`src/rtl/lsa_scan_scheduler_if.sv`:
```
// Bundle between the scan scheduler, the SPI ADC engine and the line-follow controller.
// The master modport is the scheduler side, the slave modport is its environment.
interface lsa_scan_scheduler_if #(
  parameter int NUM_CH = 4,
  parameter int DATA_W = 12
);
  logic                     enable;
  logic                     single_shot;
  logic [NUM_CH-1:0]        ch_mask;
  logic [DATA_W-1:0]        thresh;
  logic                     err_clr;
  logic                     conv_req;
  logic [2:0]               conv_ch;
  logic                     conv_ack;
  logic                     conv_done;
  logic [DATA_W-1:0]        conv_data;
  logic [NUM_CH*DATA_W-1:0] sample_out;
  logic [NUM_CH-1:0]        line_bits;
  logic                     frame_valid;
  logic                     busy;
  logic                     timeout_err;

  modport master (
    input  enable, single_shot, ch_mask, thresh, err_clr, conv_ack, conv_done, conv_data,
    output conv_req, conv_ch, sample_out, line_bits, frame_valid, busy, timeout_err
  );

  modport slave (
    output enable, single_shot, ch_mask, thresh, err_clr, conv_ack, conv_done, conv_data,
    input  conv_req, conv_ch, sample_out, line_bits, frame_valid, busy, timeout_err
  );
endinterface

```
`src/rtl/lsa_scan_scheduler.sv`:
```
// Walks the latched channel mask one ADC conversion at a time into a shadow bank, then
// commits the bank plus thresholded line bits as one coherent frame.
module lsa_scan_scheduler #(
  parameter int NUM_CH      = 4,
  parameter int DATA_W      = 12,
  parameter int SCAN_GAP    = 16,
  parameter int TIMEOUT_CYC = 255
) (
  input logic clk,
  input logic rst,
  lsa_scan_scheduler_if.master bus
);
  localparam logic [2:0] S_IDLE   = 3'd0;
  localparam logic [2:0] S_SELECT = 3'd1;
  localparam logic [2:0] S_REQ    = 3'd2;
  localparam logic [2:0] S_WAIT   = 3'd3;
  localparam logic [2:0] S_GAP    = 3'd4;

  localparam int TO_W  = (TIMEOUT_CYC > 1) ? $clog2(TIMEOUT_CYC) : 1;
  localparam int GAP_W = (SCAN_GAP > 1) ? $clog2(SCAN_GAP) : 1;
  localparam logic [31:0] TO_LAST  = 32'(TIMEOUT_CYC - 1);
  localparam logic [31:0] GAP_LAST = (SCAN_GAP > 0) ? 32'(SCAN_GAP - 1) : 32'd0;

  logic [2:0]                          state_q, state_d;
  logic [NUM_CH-1:0]                   frame_mask_q, frame_mask_d;
  logic [NUM_CH-1:0]                   serviced_q, serviced_d;
  logic [2:0]                          conv_ch_q, conv_ch_d;
  logic [TO_W-1:0]                     to_cnt_q, to_cnt_d;
  logic [GAP_W-1:0]                    gap_cnt_q, gap_cnt_d;
  logic [NUM_CH-1:0][DATA_W-1:0]       shadow_q, shadow_d;
  logic [NUM_CH-1:0][DATA_W-1:0]       sample_q, sample_d;
  logic [NUM_CH-1:0]                   line_q, line_d;
  logic                                fv_q, fv_d;
  logic                                err_q, err_d;

  logic [NUM_CH-1:0] pend;
  logic              pick_vld;
  logic [2:0]        pick_ch;
  logic              capture;
  logic              to_set;

  // Lowest-index channel of this frame that has not had its turn yet.
  always_comb begin
    pend     = frame_mask_q & ~serviced_q;
    pick_vld = |pend;
    pick_ch  = 3'd0;
    for (int i = NUM_CH - 1; i >= 0; i--) begin
      if (pend[i]) pick_ch = 3'(i);
    end
  end

  always_comb begin
    state_d      = state_q;
    frame_mask_d = frame_mask_q;
    serviced_d   = serviced_q;
    conv_ch_d    = conv_ch_q;
    to_cnt_d     = to_cnt_q;
    gap_cnt_d    = gap_cnt_q;
    shadow_d     = shadow_q;
    sample_d     = sample_q;
    line_d       = line_q;
    fv_d         = 1'b0;
    capture      = 1'b0;
    to_set       = 1'b0;

    case (state_q)
      S_IDLE: begin
        if ((bus.single_shot || bus.enable) && (|bus.ch_mask)) begin
          frame_mask_d = bus.ch_mask;
          serviced_d   = '0;
          state_d      = S_SELECT;
        end
      end
      S_SELECT: begin
        if (pick_vld) begin
          conv_ch_d = pick_ch;
          for (int i = 0; i < NUM_CH; i++) begin
            if (3'(i) == pick_ch) serviced_d[i] = 1'b1;
          end
          state_d = S_REQ;
        end else begin
          // Commit: only channels scanned in this frame move; thresh is taken now.
          for (int i = 0; i < NUM_CH; i++) begin
            if (frame_mask_q[i]) begin
              sample_d[i] = shadow_q[i];
              line_d[i]   = (shadow_q[i] >= bus.thresh);
            end
          end
          fv_d      = 1'b1;
          gap_cnt_d = '0;
          state_d   = (bus.enable && (SCAN_GAP > 0)) ? S_GAP : S_IDLE;
        end
      end
      S_REQ: begin
        if (bus.conv_ack) begin
          to_cnt_d = '0;
          if (bus.conv_done) begin
            capture = 1'b1;
            state_d = S_SELECT;
          end else begin
            state_d = S_WAIT;
          end
        end
      end
      S_WAIT: begin
        if (bus.conv_done) begin
          capture = 1'b1;
          state_d = S_SELECT;
        end else if (32'(to_cnt_q) == TO_LAST) begin
          to_set  = 1'b1;
          state_d = S_SELECT;
        end else begin
          to_cnt_d = to_cnt_q + TO_W'(1);
        end
      end
      S_GAP: begin
        if (32'(gap_cnt_q) == GAP_LAST) state_d = S_IDLE;
        else                            gap_cnt_d = gap_cnt_q + GAP_W'(1);
      end
      default: state_d = S_IDLE;
    endcase

    if (capture) begin
      for (int i = 0; i < NUM_CH; i++) begin
        if (3'(i) == conv_ch_q) shadow_d[i] = bus.conv_data;
      end
    end

    // A new timeout beats a simultaneous clear.
    err_d = to_set ? 1'b1 : (bus.err_clr ? 1'b0 : err_q);
  end

  always_ff @(posedge clk or posedge rst) begin
    if (rst) begin
      state_q      <= S_IDLE;
      frame_mask_q <= '0;
      serviced_q   <= '0;
      conv_ch_q    <= '0;
      to_cnt_q     <= '0;
      gap_cnt_q    <= '0;
      shadow_q     <= '0;
      sample_q     <= '0;
      line_q       <= '0;
      fv_q         <= 1'b0;
      err_q        <= 1'b0;
    end else begin
      state_q      <= state_d;
      frame_mask_q <= frame_mask_d;
      serviced_q   <= serviced_d;
      conv_ch_q    <= conv_ch_d;
      to_cnt_q     <= to_cnt_d;
      gap_cnt_q    <= gap_cnt_d;
      shadow_q     <= shadow_d;
      sample_q     <= sample_d;
      line_q       <= line_d;
      fv_q         <= fv_d;
      err_q        <= err_d;
    end
  end

  // conv_req and busy decode the state directly so reset clears them without waiting for a clock.
  assign bus.conv_req    = (state_q == S_REQ);
  assign bus.busy        = (state_q != S_IDLE);
  assign bus.conv_ch     = conv_ch_q;
  assign bus.sample_out  = sample_q;
  assign bus.line_bits   = line_q;
  assign bus.frame_valid = fv_q;
  assign bus.timeout_err = err_q;
endmodule

```
`src/flat_wrapper.sv`:
```
// flat-port wrapper written by rule: the top's interface ports become plain ports
module lsa_scan_scheduler_flat 
#(
  parameter int NUM_CH      = 4,
  parameter int DATA_W      = 12,
  parameter int SCAN_GAP    = 16,
  parameter int TIMEOUT_CYC = 255
)
  (clk, rst, bus_enable, bus_single_shot, bus_ch_mask, bus_thresh, bus_err_clr, bus_conv_ack, bus_conv_done, bus_conv_data, bus_conv_req, bus_conv_ch, bus_sample_out, bus_line_bits, bus_frame_valid, bus_busy, bus_timeout_err);
  lsa_scan_scheduler_if #(.NUM_CH(NUM_CH), .DATA_W(DATA_W)) bus_i ();
  input logic clk;
  input logic rst;
  input wire logic [$bits(bus_i.enable)-1:0] bus_enable;
  input wire logic [$bits(bus_i.single_shot)-1:0] bus_single_shot;
  input wire logic [$bits(bus_i.ch_mask)-1:0] bus_ch_mask;
  input wire logic [$bits(bus_i.thresh)-1:0] bus_thresh;
  input wire logic [$bits(bus_i.err_clr)-1:0] bus_err_clr;
  input wire logic [$bits(bus_i.conv_ack)-1:0] bus_conv_ack;
  input wire logic [$bits(bus_i.conv_done)-1:0] bus_conv_done;
  input wire logic [$bits(bus_i.conv_data)-1:0] bus_conv_data;
  output wire logic [$bits(bus_i.conv_req)-1:0] bus_conv_req;
  output wire logic [$bits(bus_i.conv_ch)-1:0] bus_conv_ch;
  output wire logic [$bits(bus_i.sample_out)-1:0] bus_sample_out;
  output wire logic [$bits(bus_i.line_bits)-1:0] bus_line_bits;
  output wire logic [$bits(bus_i.frame_valid)-1:0] bus_frame_valid;
  output wire logic [$bits(bus_i.busy)-1:0] bus_busy;
  output wire logic [$bits(bus_i.timeout_err)-1:0] bus_timeout_err;
  assign bus_i.enable = bus_enable;
  assign bus_i.single_shot = bus_single_shot;
  assign bus_i.ch_mask = bus_ch_mask;
  assign bus_i.thresh = bus_thresh;
  assign bus_i.err_clr = bus_err_clr;
  assign bus_i.conv_ack = bus_conv_ack;
  assign bus_i.conv_done = bus_conv_done;
  assign bus_i.conv_data = bus_conv_data;
  assign bus_conv_req = bus_i.conv_req;
  assign bus_conv_ch = bus_i.conv_ch;
  assign bus_sample_out = bus_i.sample_out;
  assign bus_line_bits = bus_i.line_bits;
  assign bus_frame_valid = bus_i.frame_valid;
  assign bus_busy = bus_i.busy;
  assign bus_timeout_err = bus_i.timeout_err;
  lsa_scan_scheduler #(.NUM_CH(NUM_CH), .DATA_W(DATA_W), .SCAN_GAP(SCAN_GAP), .TIMEOUT_CYC(TIMEOUT_CYC)) u_core (.clk(clk), .rst(rst), .bus(bus_i));
endmodule
```
`config.mk`:
```
export PLATFORM = ihp-sg13g2
export DESIGN_NAME = lsa_scan_scheduler_flat
export DESIGN_NICKNAME = d
export VERILOG_FILES = /design/src/rtl/lsa_scan_scheduler_if.sv /design/src/rtl/lsa_scan_scheduler.sv /design/src/flat_wrapper.sv
export SDC_FILE = /design/constraint.sdc
export NUM_CORES = 1
export LEC_CHECK = 0
export ABC_CLOCK_PERIOD_IN_PS = 4000
export BUFFER_PORTS_ARGS = -buffer_cell sg13g2_buf_2
export CAP_MARGIN = 20
export CORE_ASPECT_RATIO = 2
export CORE_MARGIN = 25
export CORE_UTILIZATION = 35
export CTS_CLUSTER_DIAMETER = 120
export DETAILED_ROUTE_END_ITERATION = 16
export MAX_ROUTING_LAYER = Metal4
export PLACE_DENSITY_LB_ADDON = 0.15
export SLEW_MARGIN = 20
export SYNTH_ARGS = -nofsm -noshare
export SYNTH_HDL_FRONTEND = slang
export SYNTH_SLANG_ARGS = --single-unit
```
`constraint.sdc`:
```
create_clock -name clk -period 4 [get_ports clk]
set_input_delay 0.8 -clock clk [delete_from_list [all_inputs] [get_ports clk]]
set_output_delay 0.8 -clock clk [all_outputs]
set_load 0.02 [all_outputs]
```
==> flow_summary.ini, run 1 <==
[run_status]
status = finished with violations
failed_checks = fanout limit

[floorplanning]
n_tap_cell = 0
dieHeight_um = 299
start_util_pct = 35.8
fp.coreArea_sq_um = 30400
fp.dieArea_sq_um = 52300
die_w_um = 175
rows = 65
io_pins = 94

[pwr]
power.internal_uw = 4200
peakVddDrop_v = 0.00714
p_seq_share_pct = 49.5
p_leak_uw = 1.16
swShare_pct = 23.8
pwr-share-clk_pct = 30.2
powerDensity_nw_per_um2 = 419
finalPower_uw = 5520
pwr-share-comb_pct = 20.3
switching_power_uw = 1320

[route]
ant_nets = 0
route.metal4.wl_um = 433
drc = 0
wl_metal3_mm = 9.35
via_per_inst = 6.35
routed-via-count = 4360
routed_wirelength_mm = 24.0
firstDrtPassIters = 4
wl_metal2_mm = 14.3
wl_per_cell_um = 35.0
drtIter0Drc = 231

[cts]
cts.sinks = 127
cts_tree = done
cts-resized-gates = 0
root_buffer = buf_8
cts_buffers = 49
postCtsSetupRepairBufs = 0
clockBufferDepth = 3
htree_levels = 5
insertion_delay_ns = 0.37
clk_pin_slew_ns = 0.02
cts_hold_buf = 0

[final_layout]
fin_util_pct = 43.2
drive_gt1_share_pct = 21.8
n_antenna_cell = 0
final_cell_mix = dfrbpq_1, buf_2, mux2_1
design_area_sq_um = 13200
n_fill_cell = 1835
seqCellArea_sq_um = 6220
syn2layout_area_growth_pct = 20.8
multi_input_comb_area_sq_um = 4160
nets = 723
final_common_cell = dfrbpq_1

[global_routing]
use_metal2_pct = 17.5
metal3_usage_pct = 8.55
grt_max_degree = 17
grt_antenna_before_repair = 0
grtUsageTotal_pct = 8.67
grt_overflow_total = 0
grt.metal4_usage_pct = 0.00851
grt_pass1_vias = 4574
top_usage_layer = Metal2
grt_pass1_wl_mm = 35.4

[logic_synthesis]
synth_area_sq_um = 10900
yosys_warnings = 1
yosys.area.top_type = dfrbpq_1
netlist-cell-type-count = 35
synth_nets = 570
synth_area_per_cell_sq_um = 20.4
yosys-top-cells-area = dfrbpq_1, mux2_1, o21ai_1
yosys_register_bits = 127
synthFlopType = dfrbpq_1
netlist.area_leader.share_pct = 57.1
seq_area_frac_synth_pct = 57.1
syn-instance-count = 535

[sta]
fin_crit_sh_pct = 47.0
fmax_ghz = 0.532
drv_slew = 0
tightest_slew_ns = 0.445
fin_tns_setup_ns = 0
period_needed_ns = 1.88
finalHoldViolCount = 0
drv_fanout = 1
fin_skew_ns = 0.0101
setup_violations = 0
rsz0062_at_grt = false
maxSlewHeadroom_pct = 82.3

[place]
routabilityCongestion = 0.649
dp_hpwl_mm = 19.2
dpl_cell_area_sq_um = 11600
io_buffers = 92

[critical_path]
worstSetupEndpointType = flop
arrival_ns = 2.12
required_ns = 4.24
rr_worst_depth = 8
critPathKind = flop to flop
critPathLaunchType = flop
cp_max_fo = 8

[hold_path]
min_path_cells = 2
holdCritPathClass = flop to flop

[flow_run]
drv_cap = 0
## sequential cells by signal (all words and copies together) (netlist names)
signal                  flops
u_core.bus.frame_valid      1
u_core.bus.line_bits        4
u_core.bus.conv_ch          2
u_core.frame_mask_q         4
u_core.to_cnt_q             8
u_core.bus.timeout_err      1
u_core.shadow_q            48
u_core.state_q              3
u_core.bus.sample_out      48
u_core.serviced_q           4
u_core.gap_cnt_q            4
## synthesized netlist by cell type (2+ instances only)
cell type / instances
xnor2_1: 3
and2_1: 2
nand2_2: 2
a221oi_1: 7
nand2b_2: 2
mux2_1: 90
nand3_1: 14
a22oi_1: 15
buf_2: 7
nor2b_1: 17
xor2_1: 9
or2_1: 2
nor4_1: 3
a21oi_1: 17
inv_1: 28
buf_1: 10
nand2b_1: 34
o21ai_1: 42
and3_1: 3
nand4_1: 2
nor3_2: 2
nor3_1: 11
dfrbpq_1: 127
buf_8: 8
nand2_1: 34
a21o_1: 9
nor2_1: 24
nand3b_1: 4
## final cells by class
class | instances | share of cell area, %
flip-flops and latches | 127 | 47.3
repair buffers | 128 | 8.33
tie cells | 1 | 0.0552
multi-input cells | 352 | 31.6
clock inverters | 1 | 0.0414
inverters | 29 | 1.24
clock buffers | 49 | 11.4
## routing by layer
layer	vias up	part of all wire [%]
Metal5	-	0
Metal4	0	1.8
Metal3	76	39
Metal2	2020	59
Metal1	2264	-
## logic make-up after synthesis
group / after synthesis / share of synthesized area, %
buf+inv: 55 / 4.62
simple gates: 160 / 13.2
mux: 90 / 15.0
other cells: 1 / 0.0667
xor+xnor: 12 / 1.60
compound gates: 90 / 8.39
flops: 127 / 57.1
## power groups by stage
stage                     Sequential (uW)  Combinational [uW]  Clock [uW]
final                                2730                1120        1660
after floorplan                      2770                 734           0
after detailed placement             2760                1140           0
after global placement               2750                1130           0
after global routing                 2790                1240        1740
after CTS                            2740                1150        1680
## worst max-delay path, stage by stage (launching register included)
cell      delay, ns
dfrbpq_1       0.26
inv_4          0.06
or3_1          0.25
nor3_2         0.14
buf_1          0.22
nand2_1        0.32
buf_1          0.19
buf_1          0.16
mux2_1         0.15
## metrics by stage
step,hold slack (ns),worst slack [ns],instances
final,0.277,2.12,687
after global routing,0.292,1.93,687
after CTS,0.280,2.07,687
after detailed placement,0.273,1.85,637
after global placement,0.275,1.91,637
after floorplan,0.260,0.820,535
## final timing paths
kind	from	slack, ns	to
worst max-delay path	u_core.state_q[0]	2.12	u_core.bus.sample_out[0]
worst min-delay path	u_core.bus.sample_out[1]	0.28	u_core.bus.sample_out[1]
worst max register to register	u_core.state_q[0]	2.12	u_core.bus.sample_out[0]
worst min register to register	u_core.bus.sample_out[1]	0.28	u_core.bus.sample_out[1]
max in group asynchronous	rst	2.32	u_core.bus.line_bits[3]
min in group asynchronous	rst	0.75	u_core.bus.sample_out[11]
(Power assumes the default switching activity.)
==> run 2, diff against run 1 <==
--- a/config.mk
+++ b/config.mk
@@ -5,7 +5,7 @@
 export SDC_FILE = /design/constraint.sdc
 export NUM_CORES = 1
 export LEC_CHECK = 0
-export ABC_CLOCK_PERIOD_IN_PS = 4000
+export ABC_CLOCK_PERIOD_IN_PS = 1690
 export BUFFER_PORTS_ARGS = -buffer_cell sg13g2_buf_2
 export CAP_MARGIN = 20
 export CORE_ASPECT_RATIO = 2
==> constraint.sdc (replaced) <==
create_clock -name clk -period 1.69 [get_ports clk]
set_input_delay 0.338 -clock clk [delete_from_list [all_inputs] [get_ports clk]]
set_output_delay 0.338 -clock clk [all_outputs]
set_load 0.02 [all_outputs]
==> run 2 against run 1 <==
The flow still finishes with violations (fanout limit). Critical endpoint unchanged. Largest power group unchanged. Hold slack worse by 0.11 ns. Sequential power is 140% higher. Setup slack got worse by 2.0 ns. Die area unchanged. Final cell count rose by 1.6%.
==> flow_summary.ini, run 2 (synthesis results as in run 1) <==
[global_routing]
grt_max_degree = 17
grt_overflow_total = 0
grtUsageTotal_pct = 8.97
grt_antenna_before_repair = 0
grt_pass1_vias = 4727
grt_pass1_wl_mm = 36.7

[route]
route.metal4.wl_um = 635
wl_per_cell_um = 36.0
wl_metal3_mm = 9.32
drc = 0
routed_wirelength_mm = 25.1
firstDrtPassIters = 4
wl_metal2_mm = 15.1
drtIter0Drc = 240
ant_nets = 0
routed-via-count = 4507
via_per_inst = 6.46

[cts]
clk_pin_slew_ns = 0.03
cts_tree = done
cts_buffers = 49
cts-resized-gates = 0
root_buffer = buf_8
cts_hold_buf = 0
insertion_delay_ns = 0.36
cts.sinks = 127
htree_levels = 5
clockBufferDepth = 3
postCtsSetupRepairBufs = 0

[sta]
setup_violations = 0
fin_skew_ns = 0.00505
drv_slew = 0
period_needed_ns = 1.53
postLayoutSetupSlackWorst_ns = 0.162
fin_crit_sh_pct = 90.4
finalHoldViolCount = 0
rsz0062_at_grt = false
drv_fanout = 1
maxSlewHeadroom_pct = 83.6
fmax_ghz = 0.654
tightest_slew_ns = 0.412
fin_tns_setup_ns = 0
holdWs_ns = 0.172

[critical_path]
worstSetupEndpointType = flop
cp_max_fo = 8
crit_path_start = u_core.state_q[0]
cpMaxStageDelayCell = nand2_1
required_ns = 1.93
arrival_ns = 1.77
worstPathCellList = inv_4, or3_1, nor3_2, nand2_1, buf_2, mux2_1
max_stage_delay_ns = 0.31
worstReg2RegStart = u_core.state_q[0]
critPathKind = flop to flop
critPathLaunchType = flop

[pwr]
pwr-share-comb_pct = 20.6
power.internal_uw = 9960
p_seq_share_pct = 49.4
swShare_pct = 23.9
switching_power_uw = 3120
p_leak_uw = 1.17
peakVddDrop_v = 0.0108
powerDensity_nw_per_um2 = 985
pwr-share-clk_pct = 29.9

[floorplanning]
die_w_um = 175
rows = 65
io_pins = 94
n_tap_cell = 0
fp.coreArea_sq_um = 30400
start_util_pct = 35.8
dieHeight_um = 299
fp.dieArea_sq_um = 52300

[final_layout]
final_common_cell = dfrbpq_1
drive_gt1_share_pct = 23.1
final_cell_mix = dfrbpq_1, buf_2, mux2_1
stdcell_count = 698
nets = 734
n_fill_cell = 1809
fin_util_pct = 43.7
syn2layout_area_growth_pct = 22.0
n_antenna_cell = 0

[place]
dp.cells = 648
routabilityCongestion = 0.654
pre_cts_slack_ns = 0.152
dp_hpwl_mm = 20.2
io_buffers = 92

[flow_run]
drv_cap = 0

[run_status]
failed_checks = fanout limit
status = finished with violations

[hold_path]
holdCritPathClass = input pin to flop
min-delay-start = bus_enable
==> run 2: cell count changes in the layout (fill, tap and decap cells not counted), sizes merged <==
cell	previous run	this run
buf	177	188
==> run 2: per-layer routing <==
metal	share of wire [%]	global-route usage, %
Metal5	0	-
Metal4	2.5	0
Metal3	37	8.54
Metal2	60	18.5
==> run 2: path summary, 6_finish.rpt <==
check	to	slack, ns	cells past startpoint
worst max-delay path	u_core.bus.sample_out[0]	0.16	6
worst min-delay path	u_core.state_q[2]	0.17	2
worst max register to register	u_core.bus.sample_out[0]	0.16	6
worst min register to register	u_core.bus.sample_out[15]	0.28	2
max in group asynchronous	u_core.bus.sample_out[27]	0.86	4
min in group asynchronous	u_core.shadow_q[19]	0.43	3
==> run 2: through the flow <==
step | total power, uW | instance area [sq um]
6_report | 13100 | 13300
5_1_grt | 13700 | 13300
4_1_cts | 13200 | 13300
3_5_place_dp | 9260 | 11800
3_3_place_gp | 9200 | 11800
2_1_floorplan | 8270 | 10900
==> run 2: area by class of cell <==
cell class / instances / area, sq um / share of cell area, %
clock buffers: 49 / 1500 / 11.3
clock inverters: 1 / 5.44 / 0.0410
inverters: 29 / 165 / 1.24
multi-input cells: 352 / 4160 / 31.3
flip-flops and latches: 127 / 6220 / 46.8
tie cells: 1 / 7.26 / 0.0546
repair buffers: 139 / 1220 / 9.21
==> run 2: power by group through the flow <==
stage          logic [uW]  registers, uW  clock network (uW)
2_1_floorplan        1740           6540                   0
3_3_place_gp         2700           6500                   0
3_5_place_dp         2740           6520                   0
4_1_cts              2750           6490                3950
5_1_grt              2980           6610                4110
6_report             2700           6470                3920
==> run 2: critical path: cells and delay by family, from the launching register on <==
| kind | cells | cell delay, ns |
|---|---|---|
| buffers and inverters | 2 | 0.24 |
| multiplexers | 1 | 0.14 |
| flip-flops | 1 | 0.26 |
| AND/OR/NAND/NOR | 3 | 0.75 |
==> run 3, diff against run 2 <==
--- a/config.mk
+++ b/config.mk
@@ -9,7 +9,6 @@
 export BUFFER_PORTS_ARGS = -buffer_cell sg13g2_buf_2
 export CAP_MARGIN = 20
 export CORE_ASPECT_RATIO = 2
-export CORE_MARGIN = 25
 export CORE_UTILIZATION = 35
 export CTS_CLUSTER_DIAMETER = 120
 export DETAILED_ROUTE_END_ITERATION = 16
==> run 3 against run 2 <==
The run still ends with fanout limit unresolved. Design area shrank 0.11%. Fmax barely moved. Sequential power barely moved. Global-route usage up 0.88 points. Critical path depth unchanged. Power shrank 0.28%. Combinational power shrank 1%. Sequential cell count is the same. Clock skew rose by 0.0017 ns. First-iteration DRC count down 7.1%.
==> flow_summary.ini, run 3 (synthesis results as in run 1) <==
[global_routing]
grt_max_degree = 17
grt_overflow_total = 0
grt_pass1_vias = 4660
grt_antenna_before_repair = 0
grtUsageTotal_pct = 9.85
grt_pass1_wl_mm = 35.4

[route]
firstDrtPassIters = 4
ant_nets = 0
route.metal4.wl_um = 630
drc = 0
via_per_inst = 6.43
routed-via-count = 4478
wl_per_cell_um = 33.8
wl_metal3_mm = 9.08
drtIter0Drc = 223
routed_wirelength_mm = 23.5
maxUsedRoutingLayer = Metal4
wl_metal2_mm = 13.8

[pwr]
finalPower_uw = 13100
peakVddDrop_v = 0.0142
powerDensity_nw_per_um2 = 984
p_leak_uw = 1.17

[sta]
period_needed_ns = 1.53
maxSlewHeadroom_pct = 84.9
tightest_slew_ns = 0.379
fin_skew_ns = 0.00673
drv_slew = 0
fin_crit_sh_pct = 90.4
fmax_ghz = 0.654
fin_tns_setup_ns = 0
rsz0062_at_grt = false
finalHoldViolCount = 0
setup_violations = 0
drv_fanout = 1

[final_layout]
stdcell_count = 696
design_area_sq_um = 13300
n_antenna_cell = 0
final_common_cell = dfrbpq_1
final_cell_mix = dfrbpq_1, buf_2, mux2_1
drive_gt1_share_pct = 22.7
nets = 732
syn2layout_area_growth_pct = 21.9

[critical_path]
critPathKind = flop to flop
cpMaxStageDelayCell = nand2_1
worstSetupEndpointType = flop
cp_max_fo = 7
crit_buf_inv = 2
critPathLaunchType = flop
required_ns = 1.93
max_stage_delay_ns = 0.31
worstPathCellList = inv_4, or3_1, nor3_2, nand2_1, buf_1, mux2_1
arrival_ns = 1.77
cp_top_family = simple AND/OR/NAND/NOR gates

[hold_path]
holdCritPathClass = input pin to flop

[cts]
cts.sinks = 127
cts-resized-gates = 0
cts_tree = done
cts_buffers = 49
clockBufferDepth = 3
insertion_delay_ns = 0.36
clk_pin_slew_ns = 0.02
root_buffer = buf_8
postCtsSetupRepairBufs = 0
cts_hold_buf = 0
htree_levels = 5

[floorplanning]
n_tap_cell = 0
dieHeight_um = 284
die_w_um = 160
rows = 65
start_util_pct = 35.6
fp.dieArea_sq_um = 45400
io_pins = 94
fp.coreArea_sq_um = 30500

[place]
io_buffers = 92
dpl_cell_area_sq_um = 11800
dp_hpwl_mm = 18.6
dp.cells = 646
routabilityCongestion = 0.620

[run_status]
status = finished with violations
failed_checks = fanout limit

[flow_run]
drv_cap = 0
[run 3: changes by cell type in the layout (fill, tap and decap cells not counted)]
cell,delta
buf_4,+1
buf_2,-4
buf_1,+1
[run 3: layout make-up]
cell class                 instances  area, sq um
clock buffer                      49         1500
multi-input combinational        352         4160
inverter                          29          165
tie                                1         7.26
clock inverter                     1         5.44
timing repair buffer             137         1210
sequential                       127         6220
fill                            1824        17300
[run 3: routing by layer]
metal | track usage, % | vias up
Metal3 | 9.63 | 104
Metal1 | - | 2289
Metal5 | - | -
Metal4 | 0.0698 | 0
Metal2 | 19.9 | 2085
[run 3: final timing paths]
| kind | start | end | slack, ns | cells past startpoint |
|---|---|---|---|---|
| max | u_core.state_q[0] | u_core.bus.sample_out[11] | 0.16 | 6 |
| min | bus_enable | u_core.state_q[2] | 0.19 | 2 |
| max reg2reg | u_core.state_q[0] | u_core.bus.sample_out[11] | 0.16 | 6 |
| min reg2reg | u_core.bus.sample_out[4] | u_core.bus.sample_out[4] | 0.29 | 2 |
| max in group asynchronous | rst | u_core.bus.line_bits[3] | 0.90 | 4 |
| min in group asynchronous | rst | u_core.shadow_q[45] | 0.40 | 3 |
[run 3: worst register-to-register path: stages (launching register included)]
cell and delay, ns:
dfrbpq_1 0.26, inv_4 0.05, or3_1 0.24, nor3_2 0.22, nand2_1 0.31, buf_1 0.18, mux2_1 0.14
[run 3: where the power goes]
group / switching [uW] / internal [uW]
Clock: 1120 / 2800
Combinational: 1310 / 1360
Sequential: 664 / 5800
Total: 3090 / 9960
[run 3: metrics by stage]
stage	utilization, %	hold slack [ns]	setup slack (ns)
6_report	43.4	0.185	0.162
3_5_place_dp	38.5	0.275	0.151
3_3_place_gp	38.5	0.278	0.201
2_1_floorplan	-	0.260	0.0318
5_1_grt	43.4	0.166	0.0470
4_1_cts	43.4	0.170	0.156
